<file path="config.mk">
export PLATFORM = ihp-sg13g2
export DESIGN_NAME = mem_stream_reader_flat
export DESIGN_NICKNAME = d
export VERILOG_FILES = /design/src/rtl/mem_stream_reader_if.sv /design/src/rtl/mem_stream_reader.sv /design/src/flat_wrapper.sv
export SDC_FILE = /design/constraint.sdc
export NUM_CORES = 1
export LEC_CHECK = 0
export ABC_AREA = 0
export BUFFER_PORTS_ARGS = -buffer_cell sg13g2_buf_2
export CORE_MARGIN = 18
export CORE_UTILIZATION = 45
export CTS_CLUSTER_SIZE = 6
export DETAILED_ROUTE_END_ITERATION = 12
export PLACE_DENSITY_LB_ADDON = 0.08
export SLEW_MARGIN = 40
export SYNTH_ARGS = -nofsm -noshare
export SYNTH_HDL_FRONTEND = slang
export SYNTH_SLANG_ARGS = --single-unit
</file>
<file path="constraint.sdc">
create_clock -name clkIn -period 1.3 [get_ports clkIn]
set_input_delay 0.13 -clock clkIn [delete_from_list [all_inputs] [get_ports clkIn]]
set_output_delay 0.13 -clock clkIn [all_outputs]
set_load 0.02 [all_outputs]
</file>
<file path="src/rtl/mem_stream_reader_if.sv">
// Command, RAM read and FIFO write bundle for the memory stream reader.
// master = the reader engine, slave = the surrounding system (RAM, FIFO, controller).
interface mem_stream_reader_if #(
  parameter int DATA_WIDTH = 32,
  parameter int ADDR_WIDTH = 16,
  parameter int LEN_WIDTH  = 16
);
  logic                  cmdValidIn;
  logic                  cmdReadyOut;
  logic [ADDR_WIDTH-1:0] cmdAddrIn;
  logic [LEN_WIDTH-1:0]  cmdLenIn;
  logic                  memRdEnOut;
  logic [ADDR_WIDTH-1:0] memRdAddrOut;
  logic [DATA_WIDTH-1:0] memRdDataIn;
  logic [DATA_WIDTH-1:0] wrDataOut;
  logic                  wrValidOut;
  logic                  wrReadyIn;
  logic                  busyOut;
  logic                  doneOut;

  modport master (
    input  cmdValidIn, cmdAddrIn, cmdLenIn, memRdDataIn, wrReadyIn,
    output cmdReadyOut, memRdEnOut, memRdAddrOut, wrDataOut, wrValidOut,
           busyOut, doneOut
  );

  modport slave (
    output cmdValidIn, cmdAddrIn, cmdLenIn, memRdDataIn, wrReadyIn,
    input  cmdReadyOut, memRdEnOut, memRdAddrOut, wrDataOut, wrValidOut,
           busyOut, doneOut
  );
endinterface

</file>
<file path="src/rtl/mem_stream_reader.sv">
// Block-read engine: issues one RAM read per cycle over a word range and
// forwards returned words as posted writes into the stream FIFO.
module mem_stream_reader #(
  parameter int DATA_WIDTH  = 32,
  parameter int ADDR_WIDTH  = 16,
  parameter int LEN_WIDTH   = 16,
  parameter int MEM_LATENCY = 2
) (
  input  logic clkIn,
  input  logic rstNIn,
  mem_stream_reader_if.master bus
);

  typedef enum logic [1:0] {IDLE, ISSUE, DRAIN} state_t;

  // All in-flight stages except the oldest, which leaves the pipe this cycle.
  localparam logic [MEM_LATENCY-1:0] INNER_MASK = {MEM_LATENCY{1'b1}} >> 1;

  state_t                 state;
  state_t                 stateNext;
  logic [ADDR_WIDTH-1:0]  addrR;
  logic [LEN_WIDTH-1:0]   remR;
  logic [MEM_LATENCY-1:0] vldP;
  logic                   doneR;
  logic                   accept;
  logic                   issue;
  logic                   drained;

  assign accept  = (state == IDLE) && bus.cmdValidIn;
  assign issue   = (state == ISSUE) && bus.wrReadyIn;
  assign drained = (vldP & INNER_MASK) == '0;

  always_ff @(posedge clkIn) begin
    if (!rstNIn) state <= IDLE;
    else         state <= stateNext;
  end

  always_comb begin
    stateNext = state;
    case (state)
      IDLE:    if (accept && (bus.cmdLenIn != '0)) stateNext = ISSUE;
      ISSUE:   if (issue && (remR == LEN_WIDTH'(1))) stateNext = DRAIN;
      DRAIN:   if (drained) stateNext = IDLE;
      default: stateNext = IDLE;
    endcase
  end

  always_comb begin
    bus.cmdReadyOut  = (state == IDLE);
    bus.busyOut      = (state != IDLE);
    bus.memRdEnOut   = issue;
    bus.memRdAddrOut = addrR;
    bus.wrValidOut   = vldP[MEM_LATENCY-1];
    bus.wrDataOut    = bus.memRdDataIn;
    bus.doneOut      = doneR;
  end

  // Issue stage -> in-flight valid pipe (stage 0 newest), plus range counters.
  // doneR is registered on the cycle the pipe empties so that done coincides
  // with the return to IDLE.
  always_ff @(posedge clkIn) begin
    if (!rstNIn) begin
      vldP  <= '0;
      doneR <= 1'b0;
      addrR <= '0;
      remR  <= '0;
    end else begin
      vldP  <= MEM_LATENCY'({vldP, issue});
      doneR <= (accept && (bus.cmdLenIn == '0)) || ((state == DRAIN) && drained);
      if (accept) begin
        addrR <= bus.cmdAddrIn;
        remR  <= bus.cmdLenIn;
      end else if (issue) begin
        addrR <= addrR + ADDR_WIDTH'(1);
        remR  <= remR - LEN_WIDTH'(1);
      end
    end
  end

endmodule

</file>
<file path="src/flat_wrapper.sv">
// flat-port wrapper written by rule: the top's interface ports become plain ports
module mem_stream_reader_flat 
#(
  parameter int DATA_WIDTH  = 32,
  parameter int ADDR_WIDTH  = 16,
  parameter int LEN_WIDTH   = 16,
  parameter int MEM_LATENCY = 2
)
  (clkIn, rstNIn, bus_cmdValidIn, bus_cmdAddrIn, bus_cmdLenIn, bus_memRdDataIn, bus_wrReadyIn, bus_cmdReadyOut, bus_memRdEnOut, bus_memRdAddrOut, bus_wrDataOut, bus_wrValidOut, bus_busyOut, bus_doneOut);
  mem_stream_reader_if #(.DATA_WIDTH(DATA_WIDTH), .ADDR_WIDTH(ADDR_WIDTH), .LEN_WIDTH(LEN_WIDTH)) bus_i ();
  input  logic clkIn;
  input  logic rstNIn;
  input wire logic [$bits(bus_i.cmdValidIn)-1:0] bus_cmdValidIn;
  input wire logic [$bits(bus_i.cmdAddrIn)-1:0] bus_cmdAddrIn;
  input wire logic [$bits(bus_i.cmdLenIn)-1:0] bus_cmdLenIn;
  input wire logic [$bits(bus_i.memRdDataIn)-1:0] bus_memRdDataIn;
  input wire logic [$bits(bus_i.wrReadyIn)-1:0] bus_wrReadyIn;
  output wire logic [$bits(bus_i.cmdReadyOut)-1:0] bus_cmdReadyOut;
  output wire logic [$bits(bus_i.memRdEnOut)-1:0] bus_memRdEnOut;
  output wire logic [$bits(bus_i.memRdAddrOut)-1:0] bus_memRdAddrOut;
  output wire logic [$bits(bus_i.wrDataOut)-1:0] bus_wrDataOut;
  output wire logic [$bits(bus_i.wrValidOut)-1:0] bus_wrValidOut;
  output wire logic [$bits(bus_i.busyOut)-1:0] bus_busyOut;
  output wire logic [$bits(bus_i.doneOut)-1:0] bus_doneOut;
  assign bus_i.cmdValidIn = bus_cmdValidIn;
  assign bus_i.cmdAddrIn = bus_cmdAddrIn;
  assign bus_i.cmdLenIn = bus_cmdLenIn;
  assign bus_i.memRdDataIn = bus_memRdDataIn;
  assign bus_i.wrReadyIn = bus_wrReadyIn;
  assign bus_cmdReadyOut = bus_i.cmdReadyOut;
  assign bus_memRdEnOut = bus_i.memRdEnOut;
  assign bus_memRdAddrOut = bus_i.memRdAddrOut;
  assign bus_wrDataOut = bus_i.wrDataOut;
  assign bus_wrValidOut = bus_i.wrValidOut;
  assign bus_busyOut = bus_i.busyOut;
  assign bus_doneOut = bus_i.doneOut;
  mem_stream_reader #(.DATA_WIDTH(DATA_WIDTH), .ADDR_WIDTH(ADDR_WIDTH), .LEN_WIDTH(LEN_WIDTH), .MEM_LATENCY(MEM_LATENCY)) u_core (.clkIn(clkIn), .rstNIn(rstNIn), .bus(bus_i));
endmodule
</file>
[After elaboration in Yosys (flattened, before gate mapping)]
Index checks and enable logic that the tools add are counted.
Word-level totals
  word-level logic and storage cells: 35
  register bits: 37
  input bits: 68
Cells by class
  eq/ne operators: 6
  reduce and logical (&&, ||, !) cells: 14
  muxes and demuxes: 8
  $add $sub $neg: 2
Operators with widths (count)
  $mux 16: 4
  $add 16x1->16 const B: 1
  $eq 16x1->1 const B: 1
  $logic_not 16->1: 1
  $reduce_bool 16->1: 1
  $sub 16x1->16 const B: 1
  $logic_and 1x1->1: 6
  $mux 2: 3
  $pmux 2 s3: 1
  $logic_not 2->1: 2
  $ne 2x1->1 const B: 2
  $reduce_bool 2->1: 2
  $reduce_and 3->1: 1
  $eq 2x1->1 const B: 1
  $eq 2x2->1 const B: 1
  $ne 2x2->1 const B: 1
  $logic_or 1x1->1: 1

[Depth between registers and ports, before layout]
Gate-level depths: netlist of the first run.
  word-level depth: 5
  mapped depth: 7
  depth with buffers taken out: 5

[Worst setup path after synthesis of the first run]
No wires, ideal clock.
  path type: reg-to-reg
  start: register u_core.addrR[3], in the netlist u_core.bus.memRdAddrOut[3]
  end: register u_core.addrR[14], in the netlist u_core.bus.memRdAddrOut[14]
  clock period less this slack: 1061 ps
  path buffers: 2
  required time: 1179 ps
  cell stages (with the launch flop): 7
  data arrival time: 940 ps
  setup time: 121 ps
  slack: 239 ps
  path through: dfrbpq_1 nand4_1 buf_4 buf_8 nor4_1 nand4_1 nand3b_1
Between the ends
  longest elaborated chain between the ends: 3
RTL lines
  start: declaration: line mem_stream_reader.sv:21  | logic [ADDR_WIDTH-1:0] addrR;
  start signal: assignment: line mem_stream_reader.sv:71  | addrR <= bus.cmdAddrIn;
  start signal: assignment: line mem_stream_reader.sv:74  | addrR <= addrR + ADDR_WIDTH'(1);
  $add 16x1->16: line mem_stream_reader.sv:74
  $mux 16: line mem_stream_reader.sv:73  | end else if (issue) begin
  $mux 16: line mem_stream_reader.sv:70  | if (accept) begin
Every way passes these cells. The select of a mux whose other input is x is not followed.
A chain may end at the register's enable or synchronous reset.

[Worst setup path after layout of the first run]
  start: register u_core.remR[1]
  end: register u_core.remR[7]
Between the ends
  longest elaborated chain between the ends: 3
RTL lines
  start: declaration: line mem_stream_reader.sv:22  | logic [LEN_WIDTH-1:0] remR;
  start signal: assignment: line mem_stream_reader.sv:72  | remR <= bus.cmdLenIn;
  start signal: assignment: line mem_stream_reader.sv:75  | remR <= remR - LEN_WIDTH'(1);
  $sub 16x1->16: line mem_stream_reader.sv:75
  $mux 16: line mem_stream_reader.sv:73
  $mux 16: line mem_stream_reader.sv:70
Every way passes these cells. The select of a mux whose other input is x is not followed.

==> results of run 1 <==
cell usage in the layout (no fill, tap or decap), drive strengths merged, types with 13 or more instances in the layout:
cell     n
buf     93
a21oi   41
dfrbpq  37
tiehi   37
o21ai   29
inv     26
nor4    20
nand3b  15
nor2    15
nor3    13
registers in the layout, indices dropped and copies added, names as in the netlist:
name / cells
u_core.bus.doneOut: 1
u_core.bus.memRdAddrOut: 16
u_core.remR: 16
u_core.state: 2
u_core.vldP: 2
power by group:
group | internal (mW) | switching (mW)
Sequential | 1.66 | 0.0781
Clock | 0.261 | 0.273
Combinational | 0.202 | 0.298
layer usage:
| layer | wire length [µm] | vias to the layer above | GRT usage, % | share of wire (%) |
|---|---|---|---|---|
| Metal4 | 182 | 0 | 0.121 | 1.7 |
| Metal2 | 5320 | 1134 | 18.0 | 51 |
| Metal3 | 4910 | 36 | 12.5 | 47 |
| Metal5 | 0 | - | 0 | 0 |
| Metal1 | - | 1317 | - | - |
worst reg2reg max path: stages, from the launching register on:
cell	delay, ns
dfrbpq_1	0.24
nor4_2	0.34
nand3b_1	0.20
xnor2_1	0.13
a221oi_1	0.13
timing repair:
item,4_1_cts,5_1_grt
hold endpoints to repair,0,0
setup endpoints to repair,0,3
resized for setup,0,2
logic make-up (layout without fill, tap and decap cells):
logic type                after synthesis  after routing
other                                   1             37
DFF                                    37             37
xor gates and xnor gates               13             13
muxes                                   4              4
AOI/OAI and AO/OA                      88             88
buffers and inverters                  76            119
and+or+nand+nor                       119            119
worst min-delay path by stage:
stage                              startpoint                          to  slack (ns)
after floorplan              bus_cmdAddrIn[3]  u_core.bus.memRdAddrOut[3]        0.24
after global placement    bus_memRdDataIn[15]           bus_wrDataOut[15]        0.26
after detailed placement  bus_memRdDataIn[15]           bus_wrDataOut[15]        0.26
after CTS                    bus_cmdAddrIn[3]  u_core.bus.memRdAddrOut[3]        0.07
after global routing         bus_cmdAddrIn[3]  u_core.bus.memRdAddrOut[3]        0.08
final                        bus_cmdAddrIn[3]  u_core.bus.memRdAddrOut[3]        0.09
per-stage QoR:
step	area [µm²]	setup WS [ns]	power, mW	hold slack (ns)	cells
3_3_place_gp	5270	0.116	2.24	0.260	405
4_1_cts	5410	0.0550	2.79	0.0677	417
6_report	5420	0.124	2.77	0.0882	417
2_1_floorplan	4980	0.239	2.12	0.236	374
5_1_grt	5420	0.00962	2.90	0.0801	417
3_5_place_dp	5270	0.117	2.25	0.260	405
cell type report:
| type | count | area, µm² |
|---|---|---|
| fill | 601 | 4580 |
| timing repair buffer | 84 | 726 |
| tie | 37 | 269 |
| sequential | 37 | 1810 |
| multi-input combinational | 224 | 2330 |
| clock buffer | 9 | 131 |
| inverter | 23 | 132 |
| clock inverter | 3 | 16.3 |
==> impl_metrics.csv, run 1 <==
group,metric,value,unit
timing,rsz0062_at_grt,"false",
cts,cts_tree,"done",
route,dr.pass1.iters,4,
cts,cts_hold_buf,0,
route,drc,0,
worst_setup_path,cp_num_buf_inv,0,
timing,fin_crit_sh,90.5,%
synthesis,muxShareOfSynthArea,1.54,%
worst_setup_path,cp.depth,4,
synthesis,yosys.area_share.simple,25.5,%
place,gp_congestion,0.524,
timing,min_period,1.18,ns
synthesis,synthTopCellsByCount,"42 x buf_1, 41 x a21oi_1, 37 x dfrbpq_1",
worst_setup_path,critPathTopFamily,"simple AND/OR/NAND/NOR gates",
timing,drv_fanout,0,
worst_setup_path,worstPathRequired,1.39,ns
synthesis,synth_xor_area_share,4.00,%
worst_setup_path,cp_slowest_cell,"nor4_2",
cts,clkSinkCount,37,
pwr,powerDensity,511,nW/µm²
route,drt_wl_total,10400,µm
synthesis,syn_avg_cell_area,14.0,µm²
timing,clock-skew-final,0.00534,ns
finish,fin_util,54.2,%
synthesis,netlist_instances,338,
timing,finalHoldViolations,0,
cts,cts_root_buf,"buf_4",
grt,grt_max_degree,9,
finish,diodes,0,
place,place_hpwl,8320,µm
synthesis,synth_area_leaders,"dfrbpq_1 38%, a21oi_1 7.9%, buf_1 6.5%, o21ai_1 5.6%, nand3b_1 4.0%",
grt,grt_usage,7.50,%
route,vias,2487,
worst_setup_path,critPathCapture,"u_core.remR[7]",
synthesis,synth_comb_area_leader,"simple AND/OR/NAND/NOR gates",
worst_setup_path,crit_start,"u_core.remR[1]",
synthesis,synth_most_common_cell,"buf_1",
worst_setup_path,reg2reg_slack,0.12,ns
timing,setup_violations,0,
pwr,p_leak,304,nW
synthesis,yosysTopAreaCell,"dfrbpq_1",
worst_setup_path,path_cells,"nor4_2, nand3b_1, xnor2_1, a221oi_1",
cts,clock_latency,0.22,ns
hold_path,worstHoldPathCells,3,
hold_path,min_path_type,"in2reg",
floorplanning,io_pins,121,
synthesis,synth_top_area_share,38.4,%
place,io_buffers,56,
grt,antenna_found_initial,0,
synthesis,synth-seq-cells,37,
floorplanning,die_area,19200,µm²
worst_setup_path,crit_arrival,1.26,ns
cts,htreeDepth,3,
cts,postCtsSetupBuffers,0,
cts,numCtsBuffers,9,
floorplanning,die_h,138,µm
finish,syn_to_final_growth,14.8,%
synthesis,ys_warn_count,1,
route,wl_per_cell,25.0,µm
route,avgViaCountPerCell,5.96,
floorplanning,std_cell_rows,26,
run_status,status,"complete, no violations",
worst_setup_path,critical_path_class,"reg2reg",
pwr,ir_drop,4.21,mV
synthesis,synth-main-ff-cell,"dfrbpq_1",
route,antenna_left,0,
grt,grt_pass1_wl,16200,µm
floorplanning,fp.dieW,138,µm
worst_setup_path,crit_path_end_kind,"flop",
worst_setup_path,worstRegToRegCells,4,
worst_setup_path,crit_path_max_fanout,7,
finish,layout.nets,484,
timing,tns,0,ns
synthesis,netlist_area,4720,µm²
grt,grt_pass1_vias,2548,
cts,clk_path_buf_depth,2,
worst_setup_path,r2r-start,"u_core.remR[1]",
floorplanning,start_util,47.2,%
route,first_iter_violations,153,
worst_setup_path,start_kind,"flop",
run,maxCapViolCount,0,
timing,tightest_slew,0.345,ns
floorplanning,taps,0,
cts,path_clk_slew,0.05,ns
floorplanning,coreArea,10000,µm²
worst_setup_path,timing.rr.end,"u_core.remR[7]",
grt,gr-total-overflow,0,
timing,max_clock_freq,850,MHz
worst_setup_path,crit_path_max_incr_delay,0.34,ns
timing,drv_slew,0,
timing,relSlewSlack,86.3,%
synthesis,ys_types,33,
finish,drive_gt1_share,18.5,%
synthesis,synth_compound_area_share,18.3,%
synthesis,yosysSeqAreaShare,38.4,%
Power figures use the tool's default switching activity.
==> inputs of run 2 (changes only) <==
- CAP_MARGIN: default -> 25
- CELL_PAD_IN_SITES_DETAIL_PLACEMENT: default -> 1
- CELL_PAD_IN_SITES_GLOBAL_PLACEMENT: default -> 1
- CORE_UTILIZATION: 45 -> 37
- PLACE_DENSITY_LB_ADDON: 0.08 -> 0.1
==> impl_metrics.csv, run 2 (same netlist as run 1, synthesis figures left out) <==
group,metric,value,unit
cts,cts_tree,"done",
place,gp_congestion,0.527,
grt,grt_pass1_wl,18500,µm
pwr,power,2.83,mW
timing,min_period,1.17,ns
finish,fin_util,45.2,%
cts,cts_root_buf,"buf_4",
worst_setup_path,path_cells,"or4_1, buf_4, buf_1, nor3_1, xnor2_1, a21oi_1",
grt,grt_usage,7.51,%
route,first_iter_violations,156,
worst_setup_path,crit_start,"u_core.remR[1]",
route,avgViaCountPerCell,5.88,
grt,gr-total-overflow,0,
timing,tightest_slew,0.391,ns
worst_setup_path,crit_path_end_kind,"flop",
grt,grt_max_degree,9,
cts,htreeDepth,3,
hold_path,min_path_type,"in2reg",
finish,final_common_cell,"buf_2",
floorplanning,coreArea,12300,µm²
timing,relSlewSlack,84.4,%
finish,drive_gt1_share,18.9,%
timing,rsz0062_at_grt,"false",
worst_setup_path,reg2reg_slack,0.13,ns
timing,max_clock_freq,853,MHz
place,placed_cells,412,
worst_setup_path,crit_path_max_fanout,6,
place,pre_cts_ws,0.0837,ns
pwr,ir_drop,5.60,mV
cts,cts_hold_buf,0,
pwr,p_leak,396,nW
floorplanning,io_pins,121,
timing,finalHoldViolations,0,
floorplanning,start_util,38.4,%
cts,numCtsBuffers,9,
cts,clock_latency,0.23,ns
worst_setup_path,crit_arrival,1.28,ns
worst_setup_path,crit_path_max_incr_delay,0.27,ns
timing,setup_violations,0,
place,place_hpwl,9570,µm
grt,antenna_found_initial,0,
route,dr.pass1.iters,4,
cts,path_clk_slew,0.05,ns
route,wl_per_cell,27.6,µm
worst_setup_path,critical_path_class,"reg2reg",
floorplanning,die_h,149,µm
timing,fin_crit_sh,90.1,%
cts,clk_path_buf_depth,2,
worst_setup_path,start_kind,"flop",
route,drt_wl_total,11900,µm
finish,diodes,0,
route,antenna_left,0,
grt,grt_pass1_vias,2813,
floorplanning,std_cell_rows,29,
timing,clock-skew-final,0.00677,ns
floorplanning,fp.dieW,149,µm
hold_path,hold_path.startpoint,"bus_cmdAddrIn[3]",
run_status,status,"complete, no violations",
floorplanning,die_area,22200,µm²
timing,whs,0.0673,ns
finish,layout.nets,500,
run,maxCapViolCount,0,
timing,tns,0,ns
finish,layout_common_cells,"62 x buf_2, 41 x a21oi_1, 37 x tiehi, 36 x buf_1, 35 x dfrbpq_1",
finish,instances_no_fill,433,
worst_setup_path,r2r-start,"u_core.remR[1]",
place,io_buffers,56,
timing,drv_slew,0,
place,placed_area,5330,µm²
cts,clkSinkCount,37,
pwr,powerDensity,509,nW/µm²
finish,design_area,5560,µm²
route,drc,0,
worst_setup_path,cp_slowest_cell,"or4_1",
timing,setup_slack,0.128,ns
finish,syn_to_final_growth,17.7,%
route,vias,2544,
timing,drv_fanout,0,
worst_setup_path,worstPathRequired,1.41,ns
floorplanning,taps,0,
## run 2: cell types whose count changed in the layout (fill, tap and decap cells not counted), sizes merged
cell  previous run  this run
buf             93       109
## run 2: critical path: cells and delay by family, from the launching register on
family	cells	cell delay [ns]
and+or+nand+nor	2	0.41
DFF	1	0.25
buffers and inverters	2	0.21
xor gates and xnor gates	1	0.12
AOI/OAI and AO/OA	1	0.07
## run 2: routing by layer
metal / routed length (µm) / global-route usage [%] / up-vias / part of all wire (%)
Metal1: - / - / 1353 / -
Metal2: 6110 / 17.3 / 1147 / 51
Metal3: 5630 / 12.9 / 44 / 47
Metal4: 190 / 0.355 / 0 / 1.6
Metal5: 0 / 0 / - / 0
## run 2: final cells by class
cell class	count	area [µm²]
clock inverters	3	16.3
fillers	927	6750
clock buffers	9	131
inverters	23	132
repair buffers	100	862
tie cells	37	269
flip-flops and latches	37	1820
multi-input cells	224	2330
## run 2: worst paths after layout
check	cells past startpoint	end
setup / recovery	6	u_core.remR[5]
hold / removal	3	u_core.bus.memRdAddrOut[3]
setup reg to reg	6	u_core.remR[5]
hold reg to reg	1	u_core.vldP[1]
## run 2: what timing repair did
item | CTS | global route
setup buffers | 0 | 9
setup endpoints to repair | 1 | 7
pin swaps | 0 | 3
gates resized for setup | 1 | 2
## run 2: power breakdown
group	internal, mW	switching (mW)
Sequential	1.66	0.0749
Clock	0.261	0.291
Combinational	0.226	0.321
Total	2.14	0.686
==> inputs of run 3 (changes only) <==
- MAX_ROUTING_LAYER: default -> Metal4
- clock period: 1.3 -> 1.31 ns (I/O delays scaled with it)
==> impl_metrics.csv, run 3 (same netlist as run 1, synthesis figures left out) <==
group,metric,value,unit
run_status,status,"complete, no violations",
pwr,clkPwrFrac,19.5,%
route,wl_metal2,6300,µm
timing,drv_fanout,0,
grt,gr-total-overflow,0,
cts,clock_latency,0.23,ns
worst_setup_path,crit_path_max_fanout,6,
run,maxCapViolCount,0,
finish,final_common_cell,"buf_2",
worst_setup_path,crit_arrival,1.30,ns
pwr,share_comb_of_total_power,18.8,%
timing,clock-skew-final,0.00634,ns
worst_setup_path,crit_path_end_kind,"flop",
route,dr.pass1.iters,4,
route,antenna_left,0,
worst_setup_path,cp_num_buf_inv,0,
worst_setup_path,start_kind,"flop",
timing,relSlewSlack,88.0,%
pwr,p_leak,403,nW
floorplanning,fp.dieW,149,µm
timing,max_clock_freq,842,MHz
cts,cts_tree,"done",
floorplanning,die_area,22200,µm²
timing,setup_violations,0,
grt,grt_use_metal2,18.7,%
cts,htreeDepth,3,
timing,setup_slack,0.122,ns
cts,clkSinkCount,37,
cts,postCtsSetupBuffers,0,
timing,tns,0,ns
route,avgViaCountPerCell,6.11,
pwr,netSwitchingPower,0.671,mW
hold_path,min_path_type,"in2reg",
grt,top_usage_layer,"Metal2",
grt,grt_pass1_vias,2861,
pwr,p_int,2.12,mW
finish,diodes,0,
pwr,share_seq_of_total_power,61.7,%
worst_setup_path,crit_path_max_incr_delay,0.34,ns
route,drc,0,
route,vias,2589,
floorplanning,start_util,38.4,%
cts,path_clk_slew,0.05,ns
grt,metal4_usage,0.251,%
pwr,powerDensity,506,nW/µm²
place,place_hpwl,9470,µm
grt,grt_pass1_wl,18700,µm
timing,tightest_slew,0.300,ns
grt,grt_usage,10.5,%
worst_setup_path,critical_path_class,"reg2reg",
route,wl_per_cell,28.1,µm
finish,fin_util,44.7,%
place,io_buffers,56,
timing,drv_slew,0,
floorplanning,taps,0,
worst_setup_path,worstPathRequired,1.42,ns
worst_setup_path,cp_slowest_cell,"or4_1",
pwr,ir_drop,4.28,mV
timing,finalHoldViolations,0,
route,dr_wl_metal4,160,µm
floorplanning,std_cell_rows,29,
finish,drive_gt1_share,19.3,%
floorplanning,io_pins,121,
cts,clk_path_buf_depth,2,
route,wl_metal3,5450,µm
floorplanning,die_h,149,µm
place,pre_cts_ws,0.120,ns
worst_setup_path,path_cells,"or4_1, nor4_1, mux2_1, a21oi_1",
worst_setup_path,critPathTopFamily,"simple AND/OR/NAND/NOR gates",
timing,min_period,1.19,ns
cts,numCtsBuffers,9,
grt,antenna_found_initial,0,
timing,fin_crit_sh,90.7,%
pwr,switching_share,24.1,%
cts,cts_root_buf,"buf_4",
grt,grt_max_degree,9,
finish,layout_common_cells,"62 x buf_2, 41 x a21oi_1, 37 x tiehi, 36 x dfrbpq_1, 29 x o21ai_1",
finish,layout.nets,491,
finish,syn_to_final_growth,16.6,%
route,first_iter_violations,179,
grt,grt_util_metal3,12.1,%
timing,rsz0062_at_grt,"false",
floorplanning,coreArea,12300,µm²
place,gp_congestion,0.657,
route,drt_wl_total,11900,µm
-- run 3: changes by cell type in the layout (fill, tap and decap cells not counted), sizes merged --
cell / delta
buf: -9
-- run 3: layout make-up --
cell class	count	area [µm²]
flip-flops and latches	37	1810
inverters	23	132
multi-input cells	224	2360
tie cells	37	269
repair buffers	91	789
clock buffers	9	131
fillers	922	6810
clock inverters	3	16.3
-- run 3: worst paths after layout --
path                                        from                          to  slack, ns  depth (start not counted)
worst max-delay path              u_core.remR[1]              u_core.remR[9]       0.12                          4
worst min-delay path            bus_cmdAddrIn[3]  u_core.bus.memRdAddrOut[3]       0.06                          3
worst max register to register    u_core.remR[1]              u_core.remR[9]       0.12                          4
worst min register to register    u_core.vldP[0]              u_core.vldP[1]       0.31                          1
-- run 3: routing by layer --
metal   share of wire [%]  up-vias
Metal5                  0        -
Metal4                1.3        0
Metal3                 46       50
Metal2                 53     1203
Metal1                  -     1336
-- run 3: power by group through the flow --
stage	logic [mW]	registers, mW	clock network [mW]
after CTS	0.525	1.72	0.569
after floorplan	0.366	1.74	0
after detailed placement	0.523	1.74	0
final	0.523	1.72	0.544
after global placement	0.514	1.74	0
after global routing	0.584	1.73	0.623
-- run 3: worst register-to-register path, stage by stage (launching register included) --
cell and delay, ns:
dfrbpq_1 0.25, or4_1 0.34, nor4_1 0.20, mux2_1 0.20
a21oi_1 0.07
-- run 3: timing repair --
item | CTS | global route
setup endpoints to repair | 0 | 3
hold buffers | 0 | 0
gates resized for setup | 0 | 6
hold endpoints to repair | 0 | 0
-- run 3: through the flow --
step	area (µm²)	total power [mW]	hold WS, ns	cells
after global routing	5510	2.94	0.0398	424
after detailed placement	5330	2.26	0.262	412
after floorplan	4980	2.11	0.237	374
after global placement	5330	2.25	0.262	412
after CTS	5480	2.81	0.0557	424
final	5510	2.79	0.0646	424
